This design was run with modified .lib files in place of the original ASAP7 PDK's. Gate delays, capacitances and power were changed (see the excerpt below), so these are not the results of the original ASAP7. The PDK's .lef, .gds and wire RC files are unchanged.

**src/rtl/sram_rd_pkg.sv**
```systemverilog
// Shared types and width helpers for the SRAM frame reader.
package sram_rd_pkg;

   typedef enum logic [1:0] {
      StIdle,
      StRun,
      StDrain
   } state_e;

   // Width of a counter/index over v items, never narrower than one bit.
   function automatic int unsigned clog2_min1(input int unsigned v);
      return (v > 1) ? $clog2(v) : 1;
   endfunction

endpackage

```
**src/rtl/pix_skid_fifo.sv**
```systemverilog
// Two-entry pixel FIFO; push and pop may occur in the same cycle.
module pix_skid_fifo #(
   parameter int unsigned WIDTH = 8
) (
   input  logic             clk_i,
   input  logic             rst_i,
   input  logic             push_i,
   input  logic [WIDTH-1:0] push_data_i,
   input  logic             pop_i,
   output logic [1:0]       count_o,
   output logic [WIDTH-1:0] head_o
);

   logic [1:0][WIDTH-1:0] mem_q;
   logic                  wr_ptr_q;
   logic                  rd_ptr_q;
   logic [1:0]            count_q;
   logic [1:0]            count_d;

   always_comb begin
      count_d = count_q;
      if (push_i && !pop_i) begin
         count_d = count_q + 2'd1;
      end else if (!push_i && pop_i) begin
         count_d = count_q - 2'd1;
      end
   end

   always_ff @(posedge clk_i or posedge rst_i) begin
      if (rst_i) begin
         mem_q    <= '0;
         wr_ptr_q <= 1'b0;
         rd_ptr_q <= 1'b0;
         count_q  <= 2'd0;
      end else begin
         if (push_i) begin
            mem_q[wr_ptr_q] <= push_data_i;
            wr_ptr_q        <= ~wr_ptr_q;
         end
         if (pop_i) begin
            rd_ptr_q <= ~rd_ptr_q;
         end
         count_q <= count_d;
      end
   end

   assign count_o = count_q;
   assign head_o  = mem_q[rd_ptr_q];

endmodule

```
**src/rtl/sram_frame_reader.sv**
```systemverilog
// Raster-order frame reader: issues SRAM reads, absorbs the one-cycle read
// latency and streams pixels with coordinates and line/frame flags.
module sram_frame_reader
   import sram_rd_pkg::*;
#(
   parameter  int unsigned WIDTH  = 8,
   parameter  int unsigned IMG_W  = 256,
   parameter  int unsigned IMG_H  = 256,
   parameter  int unsigned DEPTH  = IMG_W * IMG_H,
   localparam int unsigned ADDR_W = clog2_min1(DEPTH),
   localparam int unsigned X_W    = clog2_min1(IMG_W),
   localparam int unsigned Y_W    = clog2_min1(IMG_H)
) (
   input  logic              clk_i,
   input  logic              rst_i,
   input  logic              start_i,
   output logic              busy_o,
   output logic              done_o,
   output logic              sram_cs_o,
   output logic              sram_write_en_o,
   output logic [ADDR_W-1:0] sram_addr_o,
   input  logic [WIDTH-1:0]  sram_rdata_i,
   output logic              pix_valid_o,
   input  logic              pix_ready_i,
   output logic [WIDTH-1:0]  pix_data_o,
   output logic [X_W-1:0]    pix_x_o,
   output logic [Y_W-1:0]    pix_y_o,
   output logic              pix_eol_o,
   output logic              pix_last_o
);

   state_e            state_q, state_d;
   logic [ADDR_W-1:0] rd_addr_q, rd_addr_d;
   logic [X_W-1:0]    x_q, x_d;
   logic [Y_W-1:0]    y_q, y_d;
   logic              inflight_q;
   logic              done_q, done_d;

   logic [1:0]        fifo_count;
   logic              pop;
   logic              issue;
   logic [2:0]        occ_next;

   pix_skid_fifo #(
      .WIDTH (WIDTH)
   ) u_fifo (
      .clk_i       (clk_i),
      .rst_i       (rst_i),
      .push_i      (inflight_q),
      .push_data_i (sram_rdata_i),
      .pop_i       (pop),
      .count_o     (fifo_count),
      .head_o      (pix_data_o)
   );

   assign pix_valid_o = (fifo_count != 2'd0);
   assign pop         = pix_valid_o & pix_ready_i;

   // Slots committed after this cycle: buffered + in flight - leaving now.
   assign occ_next = {1'b0, fifo_count} + {2'b00, inflight_q} - {2'b00, pop};
   assign issue    = (state_q == StRun) && (occ_next < 3'd2);

   assign pix_eol_o  = (x_q == X_W'(IMG_W - 1));
   assign pix_last_o = pix_eol_o && (y_q == Y_W'(IMG_H - 1));

   always_comb begin
      state_d   = state_q;
      rd_addr_d = rd_addr_q;
      x_d       = x_q;
      y_d       = y_q;
      done_d    = 1'b0;

      if (pop) begin
         if (pix_eol_o) begin
            x_d = '0;
            y_d = pix_last_o ? '0 : y_q + 1'b1;
         end else begin
            x_d = x_q + 1'b1;
         end
      end

      unique case (state_q)
         StIdle: begin
            if (start_i) begin
               state_d   = StRun;
               rd_addr_d = '0;
               x_d       = '0;
               y_d       = '0;
            end
         end
         StRun: begin
            if (issue) begin
               if (rd_addr_q == ADDR_W'(DEPTH - 1)) begin
                  state_d = StDrain;
               end else begin
                  rd_addr_d = rd_addr_q + 1'b1;
               end
            end
         end
         StDrain: begin
            if (pop && pix_last_o) begin
               state_d = StIdle;
               done_d  = 1'b1;
            end
         end
         default: state_d = StIdle;
      endcase
   end

   always_ff @(posedge clk_i or posedge rst_i) begin
      if (rst_i) begin
         state_q    <= StIdle;
         rd_addr_q  <= '0;
         x_q        <= '0;
         y_q        <= '0;
         inflight_q <= 1'b0;
         done_q     <= 1'b0;
      end else begin
         state_q    <= state_d;
         rd_addr_q  <= rd_addr_d;
         x_q        <= x_d;
         y_q        <= y_d;
         inflight_q <= issue;
         done_q     <= done_d;
      end
   end

   assign busy_o          = (state_q != StIdle);
   assign done_o          = done_q;
   assign sram_cs_o       = issue;
   assign sram_write_en_o = 1'b0;
   assign sram_addr_o     = issue ? rd_addr_q : '0;
   assign pix_x_o         = x_q;
   assign pix_y_o         = y_q;

endmodule

```
**config.mk**
```make
export PLATFORM = asap7
export DESIGN_NAME = sram_frame_reader
export DESIGN_NICKNAME = d
export VERILOG_FILES = /design/src/rtl/sram_rd_pkg.sv /design/src/rtl/pix_skid_fifo.sv /design/src/rtl/sram_frame_reader.sv
export SDC_FILE = /design/constraint.sdc
export NUM_CORES = 1
export LEC_CHECK = 0
export BUFFER_PORTS_ARGS = -buffer_cell BUFx4_ASAP7_75t_R
export CAP_MARGIN = 20
export CORE_UTILIZATION = 62
export CORNER = TC
export DETAILED_ROUTE_END_ITERATION = 10
export PLACE_DENSITY = 0.87
export SYNTH_ARGS = -nofsm -noshare
export SYNTH_HDL_FRONTEND = slang
export SYNTH_HIERARCHICAL = 1
export SYNTH_MINIMUM_KEEP_SIZE = 0
export SYNTH_SLANG_ARGS = --single-unit
export TC_NLDM_LIB_FILES = /design/modified/asap7sc7p5t_AO_RVT_TT_nldm_211120.lib /design/modified/asap7sc7p5t_INVBUF_RVT_TT_nldm_220122.lib /design/modified/asap7sc7p5t_OA_RVT_TT_nldm_211120.lib /design/modified/asap7sc7p5t_SIMPLE_RVT_TT_nldm_211120.lib /design/modified/asap7sc7p5t_SEQ_RVT_TT_nldm_220123.lib
```
**constraint.sdc**
```tcl
# times in ps, capacitances in fF
create_clock -name clk_i -period 1755 [get_ports clk_i]
set_input_delay 351 -clock clk_i [delete_from_list [all_inputs] [get_ports clk_i]]
set_output_delay 351 -clock clk_i [all_outputs]
set_load 2 [all_outputs]
```
**asap7_excerpts/config.mk**
```make
# Some lines of asap7/config.mk
# The design's config.mk overrides what is set with ?=.
export DONT_USE_CELLS          = *x1p*_ASAP7* *xp*_ASAP7*
export DONT_USE_CELLS          += SDF* ICG*
export MIN_ROUTING_LAYER       ?= M2
export MIN_CLK_ROUTING_LAYER   ?= M4
export MAX_ROUTING_LAYER       ?= M7
```
**asap7_excerpts/tech.lef**
```lef
# Some lines of asap7/lef/asap7_tech_1x_201209.lef
LAYER M1
  TYPE ROUTING ;
  DIRECTION VERTICAL ;
  PITCH 0.036 ;
  WIDTH 0.018 ;
END M1
LAYER M2
  TYPE ROUTING ;
  DIRECTION HORIZONTAL ;
  WIDTH 0.018 ;
  PITCH 0.045 0.036 ;
END M2
LAYER M3
  TYPE ROUTING ;
  DIRECTION VERTICAL ;
  PITCH 0.036 ;
  WIDTH 0.018 ;
END M3
LAYER M4
  TYPE ROUTING ;
  DIRECTION HORIZONTAL ;
  PITCH 0.048 ;
  WIDTH 0.024 ;
END M4
LAYER M5
  TYPE ROUTING ;
  DIRECTION VERTICAL ;
  PITCH 0.048 ;
  WIDTH 0.024 ;
END M5
LAYER M6
  TYPE ROUTING ;
  DIRECTION HORIZONTAL ;
  PITCH 0.064 ;
  WIDTH 0.032 ;
END M6
LAYER M7
  TYPE ROUTING ;
  DIRECTION VERTICAL ;
  PITCH 0.064 ;
  WIDTH 0.032 ;
  TYPE ROUTING ;
  DIRECTION VERTICAL ;
END M7
# Some lines of asap7/lef/asap7sc7p5t_28_R_1x_220121a.lef
SITE asap7sc7p5t
  CLASS CORE ;
  SIZE 0.054 BY 0.270 ;
END asap7sc7p5t
```
**asap7_excerpts/setRC.tcl**
```tcl
# Some lines of asap7/setRC.tcl
# kohm/um and fF/um, for estimates until the routed wires are extracted.
set_layer_rc -layer M2 -resistance 4.62311E-02 -capacitance 1.84542E-01
set_layer_rc -layer M3 -resistance 3.63251E-02 -capacitance 1.53955E-01
set_layer_rc -layer M4 -resistance 2.03083E-02 -capacitance 1.89434E-01
set_layer_rc -layer M5 -resistance 1.93005E-02 -capacitance 1.71593E-01
set_layer_rc -layer M6 -resistance 1.18619E-02 -capacitance 1.76146E-01
set_layer_rc -layer M7 -resistance 1.25311E-02 -capacitance 1.47030E-01
set_wire_rc -signal -resistance 3.23151E-02 -capacitance 1.73323E-01
set_wire_rc -clock -resistance 5.13971E-02 -capacitance 1.44549E-01
```
**asap7_excerpts/modified/cells.lib**
```liberty
/* modified .lib: these are not the original PDK's values */
/* Excerpt of the modified library that the flow read. Cells: for some kinds of gate, the type with
   the most total area after synthesis (run 1). Some cells of the worst setup path after layout (run
   1) are included. Some of that path's arcs have their delay table, with only the index points near
   the path's slews and loads. Of an arc's conditions, only those that set its delay on the path are
   kept. Further tables are examples, with their first few index points only. All files have the
   units and conditions of the first. Everything else is left out. */
/* /design/modified/asap7sc7p5t_AO_RVT_TT_nldm_211120.lib (modified) */
library (asap7sc7p5t_AO_RVT_TT_nldm_211120) {
  delay_model : table_lookup;
  capacitive_load_unit (1,ff);
  leakage_power_unit : "1pW";
  time_unit : "1ps";
  voltage_unit : "1V";
  nom_voltage : 0.7;
  lu_table_template (delay_template_7x7_x1) {
    variable_1 : input_net_transition;
    variable_2 : total_output_net_capacitance;
  }
  cell (AO21x1_ASAP7_75t_R) {
    area : 0.08748;
    pin (Y) {
      direction : output;
      function : "(A1 * A2) + (B)";
      timing () {
        related_pin : "A1";
        timing_sense : positive_unate;
        timing_type : combinational;
        cell_rise (delay_template_7x7_x1) {
          index_1 ("20, 40");
          index_2 ("0.72, 1.44");
          values ( \
            "28.601, 33.327", \
            "33.187, 37.9938" \
          );
        }
      }
    }
    pin (A1) {
      direction : input;
      capacitance : 0.544905;
      rise_capacitance : 0.544905;
      fall_capacitance : 0.536529;
    }
    pin (A2) {
      direction : input;
      capacitance : 0.55862;
      rise_capacitance : 0.55862;
      fall_capacitance : 0.558218;
    }
    pin (B) {
      direction : input;
      capacitance : 0.559322;
      rise_capacitance : 0.55322;
      fall_capacitance : 0.559322;
    }
  }
  cell (AO221x1_ASAP7_75t_R) {
    area : 0.1458;
    pin (Y) {
      direction : output;
      function : "(A1 * A2) + (B1 * B2) + (C)";
      timing () {
        related_pin : "A2";
        timing_sense : positive_unate;
        timing_type : combinational;
        when : "(A1 * B1 * !B2 * !C)";
        cell_rise (delay_template_7x7_x1) {
          index_1 ("5, 10, 20, 40");
          index_2 ("5.76, 11.52, 23.04");
          values ( \
            "68.7402, 101.588, 166.722", \
            "70.3913, 103.255, 168.394", \
            "73.6446, 106.514, 171.653", \
            "80.2515, 113.155, 178.211" \
          );
        }
      }
    }
    pin (A1) {
      direction : input;
      capacitance : 0.462472;
      rise_capacitance : 0.455623;
      fall_capacitance : 0.462472;
    }
    pin (A2) {
      direction : input;
      capacitance : 0.428854;
      rise_capacitance : 0.426684;
      fall_capacitance : 0.428854;
    }
    pin (B1) {
      direction : input;
      capacitance : 0.507479;
      rise_capacitance : 0.507292;
      fall_capacitance : 0.507479;
    }
    pin (B2) {
      direction : input;
      capacitance : 0.475255;
      rise_capacitance : 0.475255;
      fall_capacitance : 0.469817;
    }
    pin (C) {
      direction : input;
      capacitance : 0.472025;
      rise_capacitance : 0.465747;
      fall_capacitance : 0.472025;
    }
  }
  cell (AO221x2_ASAP7_75t_R) {
    area : 0.16038;
    leakage_power () {
      value : 131.178;
    }
    pin (Y) {
      direction : output;
      function : "(A1 * A2) + (B1 * B2) + (C)";
    }
    pin (A1) {
      direction : input;
      capacitance : 0.461923;
      rise_capacitance : 0.455109;
      fall_capacitance : 0.461923;
    }
    pin (A2) {
      direction : input;
      capacitance : 0.428391;
      rise_capacitance : 0.426442;
      fall_capacitance : 0.428391;
    }
    pin (B1) {
      direction : input;
      capacitance : 0.507208;
      rise_capacitance : 0.507023;
      fall_capacitance : 0.507208;
    }
    pin (B2) {
      direction : input;
      capacitance : 0.475022;
      rise_capacitance : 0.475022;
      fall_capacitance : 0.469621;
    }
    pin (C) {
      direction : input;
      capacitance : 0.471657;
      rise_capacitance : 0.465213;
      fall_capacitance : 0.471657;
    }
  }
}
/* /design/modified/asap7sc7p5t_INVBUF_RVT_TT_nldm_220122.lib (modified) */
library (asap7sc7p5t_INVBUF_RVT_TT_nldm_211120) {
  lu_table_template (delay_template_7x7_x1) {
    variable_1 : input_net_transition;
    variable_2 : total_output_net_capacitance;
  }
  cell (BUFx4_ASAP7_75t_R) {
    area : 0.10206;
    pin (Y) {
      direction : output;
      function : "A";
      timing () {
        related_pin : "A";
        timing_sense : positive_unate;
        timing_type : combinational;
        cell_fall (delay_template_7x7_x1) {
          index_1 ("5, 10, 20, 40, 80, 160");
          index_2 ("2.88, 5.76");
          values ( \
            "46.6971, 53.1876", \
            "49.6515, 56.1044", \
            "56.0211, 62.4962", \
            "69.2626, 75.7297", \
            "90.7264, 97.5967", \
            "120.063, 127.726" \
          );
        }
      }
    }
    pin (A) {
      direction : input;
      capacitance : 0.436388;
      rise_capacitance : 0.436388;
      fall_capacitance : 0.436261;
    }
  }
  cell (BUFx6f_ASAP7_75t_R) {
    area : 0.1458;
    leakage_power () {
      value : 245.563;
    }
    pin (Y) {
      direction : output;
      function : "A";
    }
    pin (A) {
      direction : input;
      capacitance : 0.974325;
      rise_capacitance : 0.973369;
      fall_capacitance : 0.974325;
    }
  }
  cell (INVx1_ASAP7_75t_R) {
    area : 0.04374;
    leakage_power () {
      value : 33.2532;
    }
    pin (Y) {
      direction : output;
      function : "!A";
    }
    pin (A) {
      direction : input;
      capacitance : 0.508341;
      rise_capacitance : 0.508341;
      fall_capacitance : 0.508111;
    }
  }
  cell (INVx2_ASAP7_75t_R) {
    area : 0.05832;
    pin (Y) {
      direction : output;
      function : "!A";
      timing () {
        related_pin : "A";
        timing_sense : negative_unate;
        timing_type : combinational;
        cell_rise (delay_template_7x7_x1) {
          index_1 ("10, 20, 40, 80");
          index_2 ("2.88, 5.76");
          values ( \
            "19.4661, 29.477", \
            "25.7854, 36.1581", \
            "34.9453, 48.3915", \
            "47.4021, 66.2945" \
          );
        }
      }
    }
    pin (A) {
      direction : input;
      capacitance : 0.978104;
      rise_capacitance : 0.978104;
      fall_capacitance : 0.97712;
    }
  }
  cell (INVx4_ASAP7_75t_R) {
    area : 0.08748;
    pin (Y) {
      direction : output;
      function : "!A";
      timing () {
        related_pin : "A";
        timing_sense : negative_unate;
        timing_type : combinational;
        cell_fall (delay_template_7x7_x1) {
          index_1 ("40, 80, 160");
          index_2 ("11.52, 23.04");
          values ( \
            "42.4409, 60.8828", \
            "56.9754, 81.6074", \
            "75.875, 109.474" \
          );
        }
      }
    }
    pin (A) {
      direction : input;
      capacitance : 1.91589;
      rise_capacitance : 1.9156;
      fall_capacitance : 1.91589;
    }
  }
}
/* /design/modified/asap7sc7p5t_OA_RVT_TT_nldm_211120.lib (modified) */
library (asap7sc7p5t_OA_RVT_TT_nldm_211120) {
  lu_table_template (delay_template_7x7_x1) {
    variable_1 : input_net_transition;
    variable_2 : total_output_net_capacitance;
  }
  power_lut_template (power_template_7x7_x1) {
    variable_1 : input_transition_time;
    variable_2 : total_output_net_capacitance;
  }
  cell (OA21x2_ASAP7_75t_R) {
    area : 0.10206;
    leakage_power () {
      value : 177.822;
    }
    pin (Y) {
      direction : output;
      function : "(A1 * B) + (A2 * B)";
      timing () {
        related_pin : "A1";
        timing_sense : positive_unate;
        timing_type : combinational;
        cell_rise (delay_template_7x7_x1) {
          index_1 ("5, 10");
          index_2 ("1.44, 2.88, 5.76");
          values ( \
            "29.4489, 34.5978, 43.5345", \
            "31.5722, 36.7177, 45.6434" \
          );
        }
      }
      internal_power () {
        related_pin : "B";
        when : "(!A1 * A2)";
        rise_power (power_template_7x7_x1) {
          index_1 ("5, 10, 20");
          index_2 ("1.44, 2.88, 5.76");
          values ( \
            "0.224838, 0.235703, 0.246727", \
            "0.220045, 0.230582, 0.241888", \
            "0.214628, 0.219506, 0.231785" \
          );
        }
      }
    }
    pin (A1) {
      direction : input;
      capacitance : 0.4382;
      rise_capacitance : 0.432245;
      fall_capacitance : 0.4382;
    }
    pin (A2) {
      direction : input;
      capacitance : 0.462064;
      rise_capacitance : 0.4613;
      fall_capacitance : 0.462064;
    }
    pin (B) {
      direction : input;
      capacitance : 0.452397;
      rise_capacitance : 0.452397;
      fall_capacitance : 0.446438;
    }
  }
}
/* /design/modified/asap7sc7p5t_SIMPLE_RVT_TT_nldm_211120.lib (modified) */
library (asap7sc7p5t_SIMPLE_RVT_TT_nldm_211120) {
  lu_table_template (delay_template_7x7_x1) {
    variable_1 : input_net_transition;
    variable_2 : total_output_net_capacitance;
  }
  power_lut_template (power_template_7x7_x1) {
    variable_1 : input_transition_time;
    variable_2 : total_output_net_capacitance;
  }
  cell (AND2x2_ASAP7_75t_R) {
    area : 0.08748;
    leakage_power () {
      value : 134.807;
    }
    pin (Y) {
      direction : output;
      function : "(A * B)";
      timing () {
        related_pin : "A";
        timing_sense : positive_unate;
        timing_type : combinational;
        cell_rise (delay_template_7x7_x1) {
          index_1 ("5, 10, 20");
          index_2 ("1.44, 2.88");
          values ( \
            "22.5648, 26.7258", \
            "23.9714, 28.1198", \
            "26.6522, 30.7934" \
          );
        }
      }
    }
    pin (A) {
      direction : input;
      capacitance : 0.512326;
      rise_capacitance : 0.512326;
      fall_capacitance : 0.498309;
    }
    pin (B) {
      direction : input;
      capacitance : 0.557901;
      rise_capacitance : 0.557586;
      fall_capacitance : 0.557901;
    }
  }
  cell (NAND2x1_ASAP7_75t_R) {
    area : 0.08748;
    leakage_power () {
      value : 58.3907;
    }
    pin (Y) {
      direction : output;
      function : "(!A) + (!B)";
      timing () {
        related_pin : "A";
        timing_sense : negative_unate;
        timing_type : combinational;
        cell_rise (delay_template_7x7_x1) {
          index_1 ("5, 10");
          index_2 ("0.72, 1.44, 2.88");
          values ( \
            "10.6884, 13.7415, 19.6965", \
            "12.4553, 15.6086, 21.5437" \
          );
        }
      }
      internal_power () {
        related_pin : "B";
        rise_power (power_template_7x7_x1) {
          index_1 ("5, 10, 20");
          index_2 ("0.72, 1.44");
          values ( \
            "0.162872, 0.169351", \
            "0.156464, 0.16154", \
            "0.150126, 0.153988" \
          );
        }
      }
    }
    pin (A) {
      direction : input;
      capacitance : 0.92087;
      rise_capacitance : 0.92087;
      fall_capacitance : 0.887193;
    }
    pin (B) {
      direction : input;
      capacitance : 0.921008;
      rise_capacitance : 0.919624;
      fall_capacitance : 0.921008;
    }
  }
  cell (NOR2x1_ASAP7_75t_R) {
    area : 0.08748;
    leakage_power () {
      value : 68.9328;
    }
    pin (Y) {
      direction : output;
      function : "(!A * !B)";
      timing () {
        related_pin : "A";
        timing_sense : negative_unate;
        timing_type : combinational;
        cell_rise (delay_template_7x7_x1) {
          index_1 ("5, 10, 20");
          index_2 ("0.72, 1.44, 2.88");
          values ( \
            "11.1104, 14.469, 21.0856", \
            "12.9104, 16.2955, 22.9465", \
            "15.7682, 19.535, 26.2217" \
          );
        }
      }
    }
    pin (A) {
      direction : input;
      capacitance : 1.06144;
      rise_capacitance : 1.02157;
      fall_capacitance : 1.06144;
    }
    pin (B) {
      direction : input;
      capacitance : 1.07821;
      rise_capacitance : 1.07821;
      fall_capacitance : 1.07559;
    }
  }
  cell (OR3x1_ASAP7_75t_R) {
    area : 0.08748;
    leakage_power () {
      value : 71.1263;
    }
    pin (Y) {
      direction : output;
      function : "(A) + (B) + (C)";
      timing () {
        related_pin : "A";
        timing_sense : positive_unate;
        timing_type : combinational;
        cell_rise (delay_template_7x7_x1) {
          index_1 ("5, 10");
          index_2 ("0.72, 1.44");
          values ( \
            "13.9699, 17.1832", \
            "15.7294, 18.9366" \
          );
        }
      }
    }
    pin (A) {
      direction : input;
      capacitance : 0.632915;
      rise_capacitance : 0.632915;
      fall_capacitance : 0.630671;
    }
    pin (B) {
      direction : input;
      capacitance : 0.591776;
      rise_capacitance : 0.579665;
      fall_capacitance : 0.591776;
    }
    pin (C) {
      direction : input;
      capacitance : 0.592082;
      rise_capacitance : 0.578841;
      fall_capacitance : 0.592082;
    }
  }
  cell (TIEHIx1_ASAP7_75t_R) {
    area : 0.04374;
    leakage_power () {
      value : 0.929443;
    }
    pin (H) {
      direction : output;
      function : "1";
    }
  }
  cell (XNOR2x2_ASAP7_75t_R) {
    area : 0.16038;
    leakage_power () {
      value : 184.499;
    }
    pin (Y) {
      direction : output;
      function : "(A * B) + (!A * !B)";
      timing () {
        related_pin : "A";
        timing_sense : positive_unate;
        timing_type : combinational;
        when : "B";
        cell_rise (delay_template_7x7_x1) {
          index_1 ("5, 10");
          index_2 ("1.44, 2.88, 5.76");
          values ( \
            "41.56, 48.5739, 60.6189", \
            "43.7513, 50.7642, 62.8116" \
          );
        }
      }
    }
    pin (A) {
      direction : input;
      capacitance : 0.719765;
      rise_capacitance : 0.716611;
      fall_capacitance : 0.719765;
    }
    pin (B) {
      direction : input;
      capacitance : 0.695858;
      rise_capacitance : 0.695858;
      fall_capacitance : 0.61847;
    }
  }
}
/* /design/modified/asap7sc7p5t_SEQ_RVT_TT_nldm_220123.lib (modified) */
library (asap7sc7p5t_SEQ_RVT_TT_nldm_220123) {
  lu_table_template (delay_template_7x7) {
    variable_1 : input_net_transition;
    variable_2 : total_output_net_capacitance;
  }
  power_lut_template (passive_power_template_7x1) {
    variable_1 : input_transition_time;
  }
  cell (DFFASRHQNx1_ASAP7_75t_R) {
    area : 0.37908;
    leakage_power () {
      value : 308.754;
    }
    pin (QN) {
      direction : output;
      function : "IQN";
      timing () {
        related_pin : "CLK";
        timing_sense : non_unate;
        timing_type : rising_edge;
        cell_rise (delay_template_7x7) {
          index_1 ("5, 10, 20");
          index_2 ("0.72, 1.44, 2.88");
          values ( \
            "91.8019, 101.086, 116.353", \
            "94.8892, 104.17, 119.447", \
            "100.895, 110.207, 125.468" \
          );
        }
      }
    }
    pin (CLK) {
      direction : input;
      capacitance : 0.393464;
      rise_capacitance : 0.393464;
      fall_capacitance : 0.391932;
      internal_power () {
        when : "(!D * !RESETN * !SETN * !QN)";
        rise_power (passive_power_template_7x1) {
          index_1 ("5, 10, 20");
          values ( \
            "0.357799, 0.353905, 0.347366" \
          );
        }
      }
    }
    pin (D) {
      direction : input;
      capacitance : 0.477427;
      rise_capacitance : 0.477427;
      fall_capacitance : 0.474942;
    }
    pin (RESETN) {
      direction : input;
      capacitance : 0.628821;
      rise_capacitance : 0.628821;
      fall_capacitance : 0.626725;
    }
    pin (SETN) {
      direction : input;
      capacitance : 0.917532;
      rise_capacitance : 0.915654;
      fall_capacitance : 0.917532;
    }
    ff (IQN,IQNN) {
      clear : "!SETN";
      clocked_on : "CLK";
      next_state : "!D";
      preset : "!RESETN";
    }
  }
}
```
(results with the modified .lib)
======== Word level (Yosys, flattened, before mapping) ========
Cells that the tools add are included.
word-level totals
  flip-flop bits (word level) ............. 56
  input port bits ......................... 12
  output and inout bits ................... 47
  word-level logic and storage cells ...... 78
operators by class
  add/subtract/negate cells ............... 7
  magnitude comparators ................... 4
  equality and inequality tests ........... 10
  multiplexer cells ....................... 28
  bitwise operators ....................... 3
  reductions and logical operators ........ 15
operators by type and width
  operator                 number
  $mux W8                  12
  $mux W16                 4
  $pmux W16 S2             1
  $add A16 B1 Y16 const B  1
  $add A8 B1 Y8 const B    2
  $bwmux W16               1
  $eq A16 B16 Y1 const B   1
  $eq A8 B8 Y1 const B     2
  $mux W2                  6
  $demux W8 S1             1
  $ne A2 B2 Y1 const B     4
  $reduce_and A4 Y1        2
  $reduce_bool A2 Y1       4
  $logic_and A1 B1 Y1      6
  $pmux W2 S3              1
  $lt A1 B2 Y1 const B     2
  $add A2 B1 Y3            1
  $lt A3 B2 Y1 const B     1
  $sub A3 B1 Y3            1
  $add A2 B1 Y2 const B    1
  $eq A2 B1 Y1 const B     1
  $eq A2 B2 Y1 const B     1
  $logic_not A1 Y1         2
  $logic_not A2 Y1         1
  6 further kinds          8

======== Logic depth before layout (Yosys ltp) ========
Gate-level depths: netlist (run 1).
  depth in word-level cells ............... 7
  mapped depth ............................ 9
  depth with buffers taken out ............ 6

======== By module ========
Netlist (run 1), hierarchy kept.
by module, submodules not included
  module             instances  cells an instance  area an instance (um^2)  sequential area each (um^2)
  sram_frame_reader  1          254                33.694                   13.647
  pix_skid_fifo      1          100                15.499                   7.582

======== Worst setup path before layout (run 1) ========
Ideal clock, no wire load.
  path type ............................... input to output
  start ................................... input pix_ready_i
  end ..................................... output sram_addr_o[10]
  arrival ................................. 614.5 ps
  required time ........................... 1404.0 ps
  slack ................................... 789.5 ps
  stages .................................. 8
  buffers on the path ..................... 3
  path through ............................ INVx2 > AO21x1 > AO221x1 > BUFx6f > INVx4 > BUFx6f > BUFx12f > AND2x2
on the way
  cells in the longest elaborated chain, start to end .. 5
RTL lines
  what                 line                      source
  start: declaration   sram_frame_reader.sv:24   input logic pix_ready_i,
  $and A1 B1 Y1        sram_frame_reader.sv:57   assign pop = pix_valid_o & pix_ready_i;
  $sub A3 B1 Y3        sram_frame_reader.sv:60   assign occ_next = {1'b0, fifo_count} + {2'b00, inflight_q} - {2'b00, pop};
  $lt A3 B2 Y1         sram_frame_reader.sv:61   assign issue = (state_q == StRun) && (occ_next < 3'd2);
  $logic_and A1 B1 Y1  sram_frame_reader.sv:61
  net sram_cs_o        sram_frame_reader.sv:19   output logic sram_cs_o,
  $mux W16             sram_frame_reader.sv:132  assign sram_addr_o = issue ? rd_addr_q : '0;
  end: declaration     sram_frame_reader.sv:21   output logic [ADDR_W-1:0] sram_addr_o,
The timed path passes the listed nets, and every way through them passes these cells.

======== Worst setup path in the final report (run 1) ========
  start ................................... input pix_ready_i
  end ..................................... output sram_cs_o
on the way
  cells in the longest elaborated chain, start to end .. 4
RTL lines
  what                 line
  $and A1 B1 Y1        sram_frame_reader.sv:57
  $sub A3 B1 Y3        sram_frame_reader.sv:60
  $lt A3 B2 Y1         sram_frame_reader.sv:61
  $logic_and A1 B1 Y1  sram_frame_reader.sv:61
  end: declaration     sram_frame_reader.sv:19
Every way passes these cells.

======== Cells and area after synthesis (run 1), for the excerpt's cell types ========
instances and area
  cell              number  area (um^2)
  DFFASRHQNx1       56      21.228
  OA21x2            28      2.858
  NAND2x1           28      2.449
  INVx1             54      2.362
  OR3x1             23      2.012
  AND2x2            21      1.837
  XNOR2x2           9       1.443
  BUFx6f            8       1.166
  AO221x2           7       1.123
  NOR2x1            12      1.050
  AO21x1            6       0.525
  INVx4             2       0.175
  AO221x1           1       0.146
  TIEHIx1           2       0.087
  INVx2             1       0.058
  other types (25)  96      10.673
  all cells         354     49.193

======== Worst setup path after layout (run 1), arc by arc ========
With extracted wires. A load is pins plus wire; the timer also models wire resistance, so a delay can differ from the table's value at that load.
launch
  path type ............................... input to output
  arrival at the input port ............... 351.0 ps
arc by arc
  cell     pins     edge in and out  input wire delay (ps)  input transition (ps)  fanout  load capacitance (fF)  cell delay (ps)
  BUFx4    A -> Y   fall -> fall     0.1                    0.2                    2       2.42                   42.7
  INVx2    A -> Y   fall -> rise     0.3                    21.7                   4       3.41                   28.4
  AO21x1   A1 -> Y  rise -> rise     0.2                    34.7                   1       0.50                   30.5
  AO221x1  A2 -> Y  rise -> rise     0.0                    17.0                   7       6.61                   77.1
  INVx4    A -> Y   rise -> fall     0.8                    95.7                   33      21.86                  82.0
  BUFx4    A -> Y   fall -> fall     3.7                    113.5                  1       2.14                   101.1
end of the path
  arrival ................................. 718.2 ps
  required time ........................... 1404.0 ps
  slack ................................... 685.8 ps

(results with the modified .lib)
==> results of run 1 <==
-- area by class of cell --
| type | instances | area (um2) | share of cell area |
|---|---|---|---|
| repair buffers | 57 | 5.82 | 0.102 |
| clock buffers | 7 | 0.554 | 0.00972 |
| multi-input cells | 215 | 22.2 | 0.389 |
| inverters | 58 | 2.76 | 0.0483 |
| tie cells | 57 | 2.49 | 0.0437 |
| well taps | 64 | 1.87 | 0.0327 |
| flip-flops and latches | 56 | 21.2 | 0.372 |
| clock inverters | 1 | 0.0875 | 0.00153 |
-- metal layers --
| layer | global-route usage | vias to the layer above | wire length [um] |
|---|---|---|---|
| M3 | 0.193 | 205 | 460 |
| M1 | - | 1302 | - |
| M2 | 0.203 | 1856 | 308 |
| M5 | 0.0295 | 0 | 26 |
| M7 | 0 | - | 0 |
| M6 | 0 | 0 | 0 |
| M4 | 0.0184 | 36 | 62 |
-- power groups by stage --
| stage | Sequential (mW) | Combinational (mW) | Clock (mW) |
|---|---|---|---|
| detailed placement | 0.0834 | 0.0988 | 0 |
| global route | 0.0827 | 0.103 | 0.0163 |
| global placement | 0.0830 | 0.0979 | 0 |
| CTS | 0.0816 | 0.0993 | 0.0153 |
| finish | 0.0816 | 0.0988 | 0.0153 |
| floorplan | 0.0780 | 0.0920 | 0 |
-- state kept, by name, summed over array words and instances, names as in the netlist --
register and cells:
done_o 1, rd_addr_q 16, u_fifo/count_o 2, pix_y_o 8
u_fifo/wr_ptr_q 1, u_fifo/rd_ptr_q 1, inflight_q 1, pix_x_o 8
u_fifo/mem_q 16, state_q 2
-- worst max path at each step --
stage / from / end / slack [ps] / depth (start not counted)
6_report: pix_ready_i / sram_cs_o / 686 / 6
5_1_grt: pix_ready_i / sram_cs_o / 676 / 6
4_1_cts: pix_ready_i / sram_cs_o / 688 / 6
3_5_place_dp: pix_ready_i / sram_cs_o / 689 / 6
3_3_place_gp: pix_ready_i / sram_cs_o / 694 / 6
2_1_floorplan: pix_ready_i / sram_addr_o[10] / 789 / 8
-- cells in the final DEF (no fill, tap or decap), types with 6 or more instances in the layout --
cell and instances:
BUFx4 57, XNOR2x2 9, OA21x2 28, INVx1 53, BUFx2 6, OR2x2 10, OAI21x1 6, OA211x2 7
AO21x1 6, OR4x1 12, AND3x1 13, AND2x2 21, TIEHIx1 56, DFFASRHQNx1 56, OR3x1 23, AND4x1 9
NAND2x1 28, AO221x2 7, NOR2x1 12
-- worst reg2reg max path: cells and delay by family (launching register included) --
family / cells / stage delay [ps]
AO/OA/AOI/OAI: 4 / 277
buffers and inverters: 2 / 181
flip-flops: 1 / 157
-- kinds of logic after synthesis --
kind of cell	count (synthesis)	share of synthesized area
AO/OA/AOI/OAI	64	0.151
XOR/XNOR	11	0.0365
buffers and inverters	80	0.115
flip-flops	56	0.432
other	3	0.00267
AND/OR/NAND/NOR	140	0.263
==> results.txt, run 1 <==
Net Sw Frac: 0.330
Req. time, crit path: 1404 ps
RR Startpoint: u_fifo/count_o[0]$_DFFE_PP0P_
IO buf count: 57
post-route ant nets: 0
Internal: 131 uW
CTS tree: done
Starting Density: 0.643
worst reg-to-reg setup slack: 1146 ps
switching power total: 64.5 uW
share of cells above drive strength 1: 0.361
post-CTS sizing: 0
Ys Warns: 33
Filler Cell Count: 401
I/O pin count: 59
RSZ-0062 raised after global routing: false
synth top area cells: DFFASRHQNx1 43%, OA21x2 5.8%, NAND2x1 5.0%
H-tree depth: 2
Synth cell types: 40
CTS buffer count: 5
crit path capture type: output pin
CTS Root Buffer Type: BUFx2
drt first pass iters: 4
Final Hold Viols: 0
Layout Utilization: 0.745
area of the core: 76.5 um2
die area: 119 um2
Die W: 10.9 um
# Max-Cap Violations: 0
final non-filler cell area: 57.0 um2
outcome: finished, final reports clean
Comb pwr share: 0.505
worst-case clock buffer depth: 2
Seq/Total Area, Yosys: 0.432
Post-synth top cells: 56 x DFFASRHQNx1, 54 x INVx1, 28 x NAND2x1, 28 x OA21x2, 23 x OR3x1
Main synth FF type: DFFASRHQNx1
Setup Skew: 10.9 ps
f_max: 935 MHz
ANT cells: 0
setup total negative slack: 0 ps
critical path's most frequent cell: BUFx4
Max VDD drop: 1.05 mV
cell breakdown of the critical path: BUFx4 -> INVx2 -> AO21x1 -> AO221x1 -> INVx4 -> BUFx4
share of the synthesized area in the top cell type: 0.432
first-pass GRT wire length: 1.47 mm
Tmin final: 1069 ps
gr usage total: 0.0912
sequential fraction of design power: 0.417
Hold Path Sink: rd_addr_q[7]$_DFFE_PP0P_
Inst Count DP: 507
Area Growth Syn to Fin: 15.9%
Final #Nets: 462
Worst-Skew Late Latency: 106 ps
largest net degree at the start of global routing: 37
CP Buf/Inv Count: 4
postcts setup bufs: 0
Rel. slew slack: 0.209
mapped cell area: 49.2 um2
CP peak stage delay: 101 ps
die height: 10.9 um
critical path startpoint category: input port
FF+latch count, synth: 56
DRC: 0
count leader, synth: DFFASRHQNx1
vias in the first global route: 3,258
total grt overflow: 0
total power: 196 uW
worst slew pin tran: 253 ps
GPL Wtd Cong: 0.528
Post-Layout Cell Count: 515
clk sinks: 56
Mean Syn Cell Area: 0.139 um2
period utilization: 0.609
Async SR Flop Fraction: 1.00
CP max stage cell: BUFx4
Register-to-Register Path Depth: 6
Vias: 3,399
hold path startpoint: rd_addr_q[7]$_DFFE_PP0P_
Via density: 6.60
final WL: 858 um
Max Slew Vio Count: 0
hold depth: 1
DP HPWL: 634 um
final setup fails: 0
Hold Crit Class: register to register
Gate Count Post-Synth: 354
DP Area: 56.4 um2
RR Endpoint: rd_addr_q[14]$_DFFE_PP0P_
Yosys top cell by area: DFFASRHQNx1
clock share of power: 0.078
CTS Hold Bufs: 0
starting DRC count in detailed routing: 82
CP Class: input port to output pin
final setup margin: 686 ps
Clock transition at path regs: 74 ps
Fin Hold WS: 107 ps
static leakage: 36.2 nW
Avg WL per Cell: 1.67 um
Crit path max-delay family: buffers and inverters
Worst Path Max Fanout: 33
dpl ws: 689 ps
Row Count: 32
Data arrival, critical path: 718 ps
total power per unit cell area: 3430 nW/um2
Power figures use the tool's default switching activity.
==> inputs of run 2 (changes only) <==
--- a/config.mk
+++ b/config.mk
@@ -7,10 +7,10 @@
 export LEC_CHECK = 0
 export BUFFER_PORTS_ARGS = -buffer_cell BUFx4_ASAP7_75t_R
 export CAP_MARGIN = 20
-export CORE_UTILIZATION = 62
+export CORE_UTILIZATION = 52
 export CORNER = TC
 export DETAILED_ROUTE_END_ITERATION = 10
-export PLACE_DENSITY = 0.87
+export PLACE_DENSITY = 0.78
 export SYNTH_ARGS = -nofsm -noshare
 export SYNTH_HDL_FRONTEND = slang
 export SYNTH_HIERARCHICAL = 1
==> constraint.sdc (replaced) <==
# times in ps, capacitances in fF
create_clock -name clk_i -period 900 [get_ports clk_i]
set_input_delay 180 -clock clk_i [delete_from_list [all_inputs] [get_ports clk_i]]
set_output_delay 180 -clock clk_i [all_outputs]
set_load 2 [all_outputs]
(results with the modified .lib)
==> run 2 against run 1 <==
Global-route usage fell by 1.3 points. Sequential share of layout area fell by 0.28 points. Combinational power rose by 95%. Flip-flop and latch count did not move. Non-clock buffer count did not move. Via count barely moved. Hold slack got worse by 19 ps. Design area rose by 0.77%. Core utilization fell by 12 points. Register-to-register slack got worse by 860 ps. Critical endpoint unchanged. Highest routed layer unchanged.
==> results.txt, run 2 (synthesis results as in run 1) <==
worst slew pin tran: 254 ps (+1.01 ps)
most frequent cells in the layout: 57 x BUFx4, 56 x DFFASRHQNx1, 56 x TIEHIx1, 53 x INVx1
clock share of power: 0.084 (+0.006)
Inst Count DP: 513 (+1.2%)
Hold Crit Class: input port to register
CTS Root Buffer Type: BUFx2
clk sinks: 56 (unchanged)
footprint of the multi-input gates: 22.2 um2 (unchanged)
Final #Nets: 462 (unchanged)
Worst Path Max Fanout: 33 (unchanged)
area of the core: 91.3 um2 (+19%)
Comb pwr share: 0.502 (-0.003)
CTS Hold Bufs: 0 (unchanged)
Via density: 6.52 (-1.2%)
GPL Wtd Cong: 0.533 (+0.87%)
switching power total: 129 uW (+100%)
static leakage: 36.2 nW (+0.21%)
Max Slew Vio Count: 0 (unchanged)
f_max: 1150 MHz
Vias: 3,396 (-0.088%)
gr usage total: 0.0785 (-0.0127)
H-tree depth: 2 (unchanged)
final setup fails: 0 (unchanged)
drt first pass iters: 3 (-1)
final non-filler cell area: 57.4 um2 (+0.77%)
Largest regs: rd_addr_q: 16 flops, u_fifo/mem_q: 16 flops
CTS buffer count: 5 (unchanged)
Starting Density: 0.539 (-0.104)
Area Growth Syn to Fin: 16.7%
crit path capture type: output pin
CTS tree: done
Worst-Skew Late Latency: 110 ps (+4 ps)
Clock transition at path regs: 94 ps (+20 ps)
postcts setup bufs: 0 (unchanged)
starting DRC count in detailed routing: 92 (+12%)
Post-Layout Cell Count: 521 (+1.2%)
post-route ant nets: 0 (unchanged)
first-pass GRT wire length: 1.43 mm (-2.7%)
Req. time, crit path: 720 ps (-684 ps)
die height: 11.7 um (+7.5%)
ANT cells: 0 (unchanged)
die area: 137 um2 (+16%)
critical path startpoint category: register
dpl ws: 176 ps (-514 ps)
Final Hold Viols: 0 (unchanged)
final WL: 866 um (+0.93%)
DP Area: 56.5 um2 (+0.31%)
Die W: 11.7 um (+7.5%)
Internal: 255 uW (+95%)
Row Count: 35 (+9.4%)
WL M3: 429 um (-6.7%)
M4 WL: 67 um (+8.1%)
outcome: finished, final reports clean
period utilization: 0.964
share of cells above drive strength 1: 0.361 (unchanged)
CP Class: register to output pin
Tmin final: 868 ps
# Max-Cap Violations: 0 (unchanged)
Max VDD drop: 2.04 mV (+95%)
total grt overflow: 0 (unchanged)
RSZ-0062 raised after global routing: false
sequential fraction of design power: 0.414 (-0.003)
Filler Cell Count: 510 (+27%)
Net Sw Frac: 0.336 (+0.00669)
final setup margin: 32.2 ps (-654 ps)
worst-case clock buffer depth: 2 (unchanged)
DRC: 0 (unchanged)
DP HPWL: 625 um (-1.4%)
I/O pin count: 59 (unchanged)
Rel. slew slack: 0.206 (-0.00315)
post-CTS sizing: 0 (unchanged)
total power per unit cell area: 6700 nW/um2 (+95%)
vias in the first global route: 3,119 (-4.3%)
Setup Skew: 14.0 ps (+3.09 ps)
largest net degree at the start of global routing: 37 (unchanged)
commonest non-fill, non-tap cell in the layout: BUFx4
IO buf count: 57 (unchanged)
M2 wire length: 339 um (+10%)
setup total negative slack: 0 ps (unchanged)
FF/Latch Area: 21.2 um2 (unchanged)
Data arrival, critical path: 688 ps (-30 ps)
total power: 385 uW (+97%)
Avg WL per Cell: 1.66 um (-0.23%)
run 2: cell count changes in the layout (fill, tap and decap cells not counted), sizes merged:
cell,previous run,this run
BUF,64,62
CKINVDC,0,1
INV,59,60
run 2: worst max-delay path, stage by stage, from the launching register on:
cell and delay (ps):
DFFASRHQNx1 160, INVx1 97, AO21x1 49, AO221x1 78
INVx4 81, BUFx4 103
run 2: cell type report:
class / instances / area share
tap: 70 / 0.0355
sequential: 56 / 0.370
multi-input combinational: 215 / 0.386
clock inverter: 3 / 0.00939
inverter: 58 / 0.0480
timing repair buffer: 57 / 0.101
tie: 57 / 0.0434
clock buffer: 5 / 0.00635
run 2: power groups by stage:
stage / registers [mW] / clock network [mW] / logic (mW)
6_report: 0.159 / 0.0324 / 0.193
5_1_grt: 0.162 / 0.0352 / 0.202
4_1_cts: 0.159 / 0.0328 / 0.194
3_5_place_dp: 0.163 / 0 / 0.193
3_3_place_gp: 0.162 / 0 / 0.192
2_1_floorplan: 0.152 / 0 / 0.179
run 2: path summary, 6_finish.rpt:
check	start	end	slack (ps)	cells past startpoint
worst max-delay path	u_fifo/count_o[0]$_DFFE_PP0P_	sram_cs_o	32	5
worst min-delay path	sram_rdata_i[5]	u_fifo/mem_q[5]$_DFFE_PP0P_	88	2
worst max register to register	u_fifo/count_o[0]$_DFFE_PP0P_	rd_addr_q[1]$_DFFE_PP0P_	291	6
worst min register to register	rd_addr_q[7]$_DFFE_PP0P_	rd_addr_q[7]$_DFFE_PP0P_	106	1
max in group asynchronous	rst_i	u_fifo/count_o[1]$_DFFE_PP0P_	724	2
min in group asynchronous	rst_i	rd_addr_q[9]$_DFFE_PP0P_	106	2
run 2: per-layer routing:
metal	global-route usage	up-vias	share of wire
M7	0	-	0
M6	0	0	0
M5	0.0204	0	0.035
M4	0.0244	38	0.077
M3	0.158	172	0.50
M2	0.181	1884	0.39
M1	-	1302	-
run 2: per-stage QoR:
step	hold slack [ps]	utilization
floorplan	102	-
detailed placement	107	0.619
global route	77.8	0.629
CTS	83.4	0.629
finish	87.6	0.629
global placement	107	0.619
==> inputs of run 3 (changes only) <==
--- a/config.mk
+++ b/config.mk
@@ -9,6 +9,7 @@
 export CAP_MARGIN = 20
 export CORE_UTILIZATION = 52
 export CORNER = TC
+export CTS_BUF_LIST = BUFx16f_ASAP7_75t_R
 export DETAILED_ROUTE_END_ITERATION = 10
 export PLACE_DENSITY = 0.78
 export SYNTH_ARGS = -nofsm -noshare
==> constraint.sdc (replaced) <==
# times in ps, capacitances in fF
create_clock -name clk_i -period 726 [get_ports clk_i]
set_input_delay 145.2 -clock clk_i [delete_from_list [all_inputs] [get_ports clk_i]]
set_output_delay 145.2 -clock clk_i [all_outputs]
set_load 2 [all_outputs]
(results with the modified .lib)
==> run 3 against run 2 <==
Via count rose by 1.3%. Non-clock buffer count rose by 3. Sequential share of layout area fell by 0.79 points. Critical path type unchanged. Design area rose by 2.2%. Setup slack got worse by 6.1 ps. Power rose by 36%. Largest cell class unchanged. Combinational power rose by 25%.
==> results.txt, run 3 (synthesis results as in run 1) <==
CTS buffer count: 5 (unchanged)
first-pass GRT wire length: 1.48 mm (+3.4%)
total grt overflow: 0 (unchanged)
DRC: 0 (unchanged)
Area Growth Syn to Fin: 19.3%
M2 wire length: 336 um (-0.88%)
area of the core: 91.3 um2 (unchanged)
Fin Hold WS: 108 ps (+20.0 ps)
postcts setup bufs: 0 (unchanged)
CP Buf/Inv Count: 3 (unchanged)
static leakage: 37.7 nW (+4.1%)
CP peak stage delay: 132 ps (-27 ps)
Comb pwr share: 0.464 (-0.038)
f_max: 1430 MHz
Max Slew Vio Count: 0 (unchanged)
total power per unit cell area: 8900 nW/um2 (+33%)
commonest non-fill, non-tap cell in the layout: BUFx4
Net Sw Frac: 0.314 (-0.0225)
Final Hold Viols: 0 (unchanged)
I/O pin count: 59 (unchanged)
Data arrival, critical path: 555 ps (-133 ps)
cell breakdown of the critical path: INVx1 -> AO21x1 -> AO221x1 -> INVx5 -> AND2x2 -> BUFx4
post-route ant nets: 0 (unchanged)
final setup fails: 0 (unchanged)
share of cells above drive strength 1: 0.366 (+0.00422)
Rel. slew slack: 0.192 (-0.0141)
vias in the first global route: 3,199 (+2.6%)
clk sinks: 56 (unchanged)
Crit path max-delay family: buffers and inverters
gr usage total: 0.0805 (+0.00197)
Row Count: 35 (unchanged)
Filler Cell Count: 532 (+4.3%)
Inst Count DP: 516 (+0.58%)
IO buf count: 57 (unchanged)
most frequent cells in the layout: 57 x BUFx4, 56 x DFFASRHQNx1, 56 x TIEHIx1, 53 x INVx1
crit path capture type: output pin
DP HPWL: 644 um (+3.1%)
Avg WL per Cell: 1.71 um (+2.6%)
final non-filler cell area: 58.7 um2 (+2.2%)
sequential fraction of design power: 0.379 (-0.035)
largest net degree at the start of global routing: 37 (unchanged)
DP Area: 56.8 um2 (+0.46%)
FF/Latch Area: 21.2 um2 (unchanged)
outcome: finished, final reports clean
worst-case clock buffer depth: 2 (unchanged)
footprint of the multi-input gates: 22.2 um2 (unchanged)
Final #Nets: 465 (+0.65%)
Vias: 3,439 (+1.3%)
CP Class: register to output pin
starting DRC count in detailed routing: 73 (-21%)
Starting Density: 0.539 (unchanged)
Tmin final: 700 ps
Largest regs: rd_addr_q: 16 flops, u_fifo/mem_q: 16 flops
total power: 522 uW (+36%)
Hold Crit Class: register to register
M4 WL: 72 um (+7.5%)
critical path startpoint category: register
setup total negative slack: 0 ps (unchanged)
Via density: 6.56 (+0.69%)
Setup Skew: 5.01 ps (-8.96 ps)
GPL Wtd Cong: 0.529 (-0.83%)
period utilization: 0.964
ANT cells: 0 (unchanged)
# Max-Cap Violations: 0 (unchanged)
CTS Root Buffer Type: BUFx16f
CTS tree: done
Clock transition at path regs: 23 ps (-71 ps)
Worst Path Max Fanout: 33 (unchanged)
Internal: 358 uW (+40%)
Req. time, crit path: 581 ps (-139 ps)
H-tree depth: 2 (unchanged)
CP max stage cell: DFFASRHQNx1
Post-Layout Cell Count: 524 (+0.58%)
clock share of power: 0.157 (+0.073)
Max VDD drop: 2.84 mV (+39%)
die area: 137 um2 (unchanged)
Worst-Skew Late Latency: 75 ps (-35 ps)
switching power total: 164 uW (+27%)
worst slew pin tran: 259 ps (+4.51 ps)
final WL: 894 um (+3.2%)
WL M3: 453 um (+5.6%)
Die W: 11.7 um (unchanged)
die height: 11.7 um (unchanged)
drt first pass iters: 4 (+1)
RSZ-0062 raised after global routing: false
==> run 3: cell types whose count changed in the layout (fill, tap and decap cells not counted), sizes merged <==
cell	previous run	this run
CKINVDC	1	0
INV	60	61
BUF	62	65
==> run 3: layer usage <==
layer,global-route usage,part of all wire
M2,0.188,0.38
M6,0,0
M7,0,0
M5,0.0213,0.036
M3,0.164,0.51
M4,0.0194,0.081
==> run 3: timing repair <==
item                                    4_1_cts  5_1_grt
hold buffers                                  0        0
endpoints found under the hold margin         0        0
endpoints found under the setup margin        0        1
gates resized for setup                       0        1
==> run 3: final timing paths <==
path                                                from                       endpoint  slack, ps  cells after the start
setup / recovery           u_fifo/count_o[0]$_DFFE_PP0P_                 sram_addr_o[8]         26                      6
hold / removal                  rd_addr_q[7]$_DFFE_PP0P_       rd_addr_q[7]$_DFFE_PP0P_        108                      1
setup reg to reg           u_fifo/count_o[0]$_DFFE_PP0P_      rd_addr_q[14]$_DFFE_PP0P_        192                      6
hold reg to reg                 rd_addr_q[7]$_DFFE_PP0P_       rd_addr_q[7]$_DFFE_PP0P_        108                      1
max in group asynchronous                          rst_i  u_fifo/count_o[0]$_DFFE_PP0P_        538                      2
min in group asynchronous                          rst_i           pix_x_o[2]$_DFF_PP0_        127                      2
==> run 3: cell type report <==
class,instances,area share
Clock buffer,5,0.0273
Clock inverter,3,0.00472
Inverter,58,0.0472
Multi-Input combinational cell,215,0.378
Sequential cell,56,0.362
Tap cell,70,0.0348
Tie cell,57,0.0425
Timing Repair Buffer,60,0.104
==> run 3: power by group through the flow <==
stage | Clock [mW] | Combinational, mW | Sequential (mW)
detailed placement | 0 | 0.243 | 0.201
CTS | 0.0830 | 0.244 | 0.198
global route | 0.0852 | 0.254 | 0.201
finish | 0.0821 | 0.242 | 0.198
floorplan | 0 | 0.222 | 0.188
global placement | 0 | 0.240 | 0.200
==> run 3: worst reg2reg max path: cells and delay by family (launching register included) <==
kind,cells,stage delay [ps]
flip-flops,1,132
AO/OA/AOI/OAI,4,263
buffers and inverters,2,130
==> run 3: stage by stage <==
stage               worst slack [ps]  utilization
floorplan                        103            -
global placement                77.4        0.622
detailed placement              71.7        0.622
CTS                             21.7        0.642
global route                    9.34        0.642
finish                          26.1        0.642
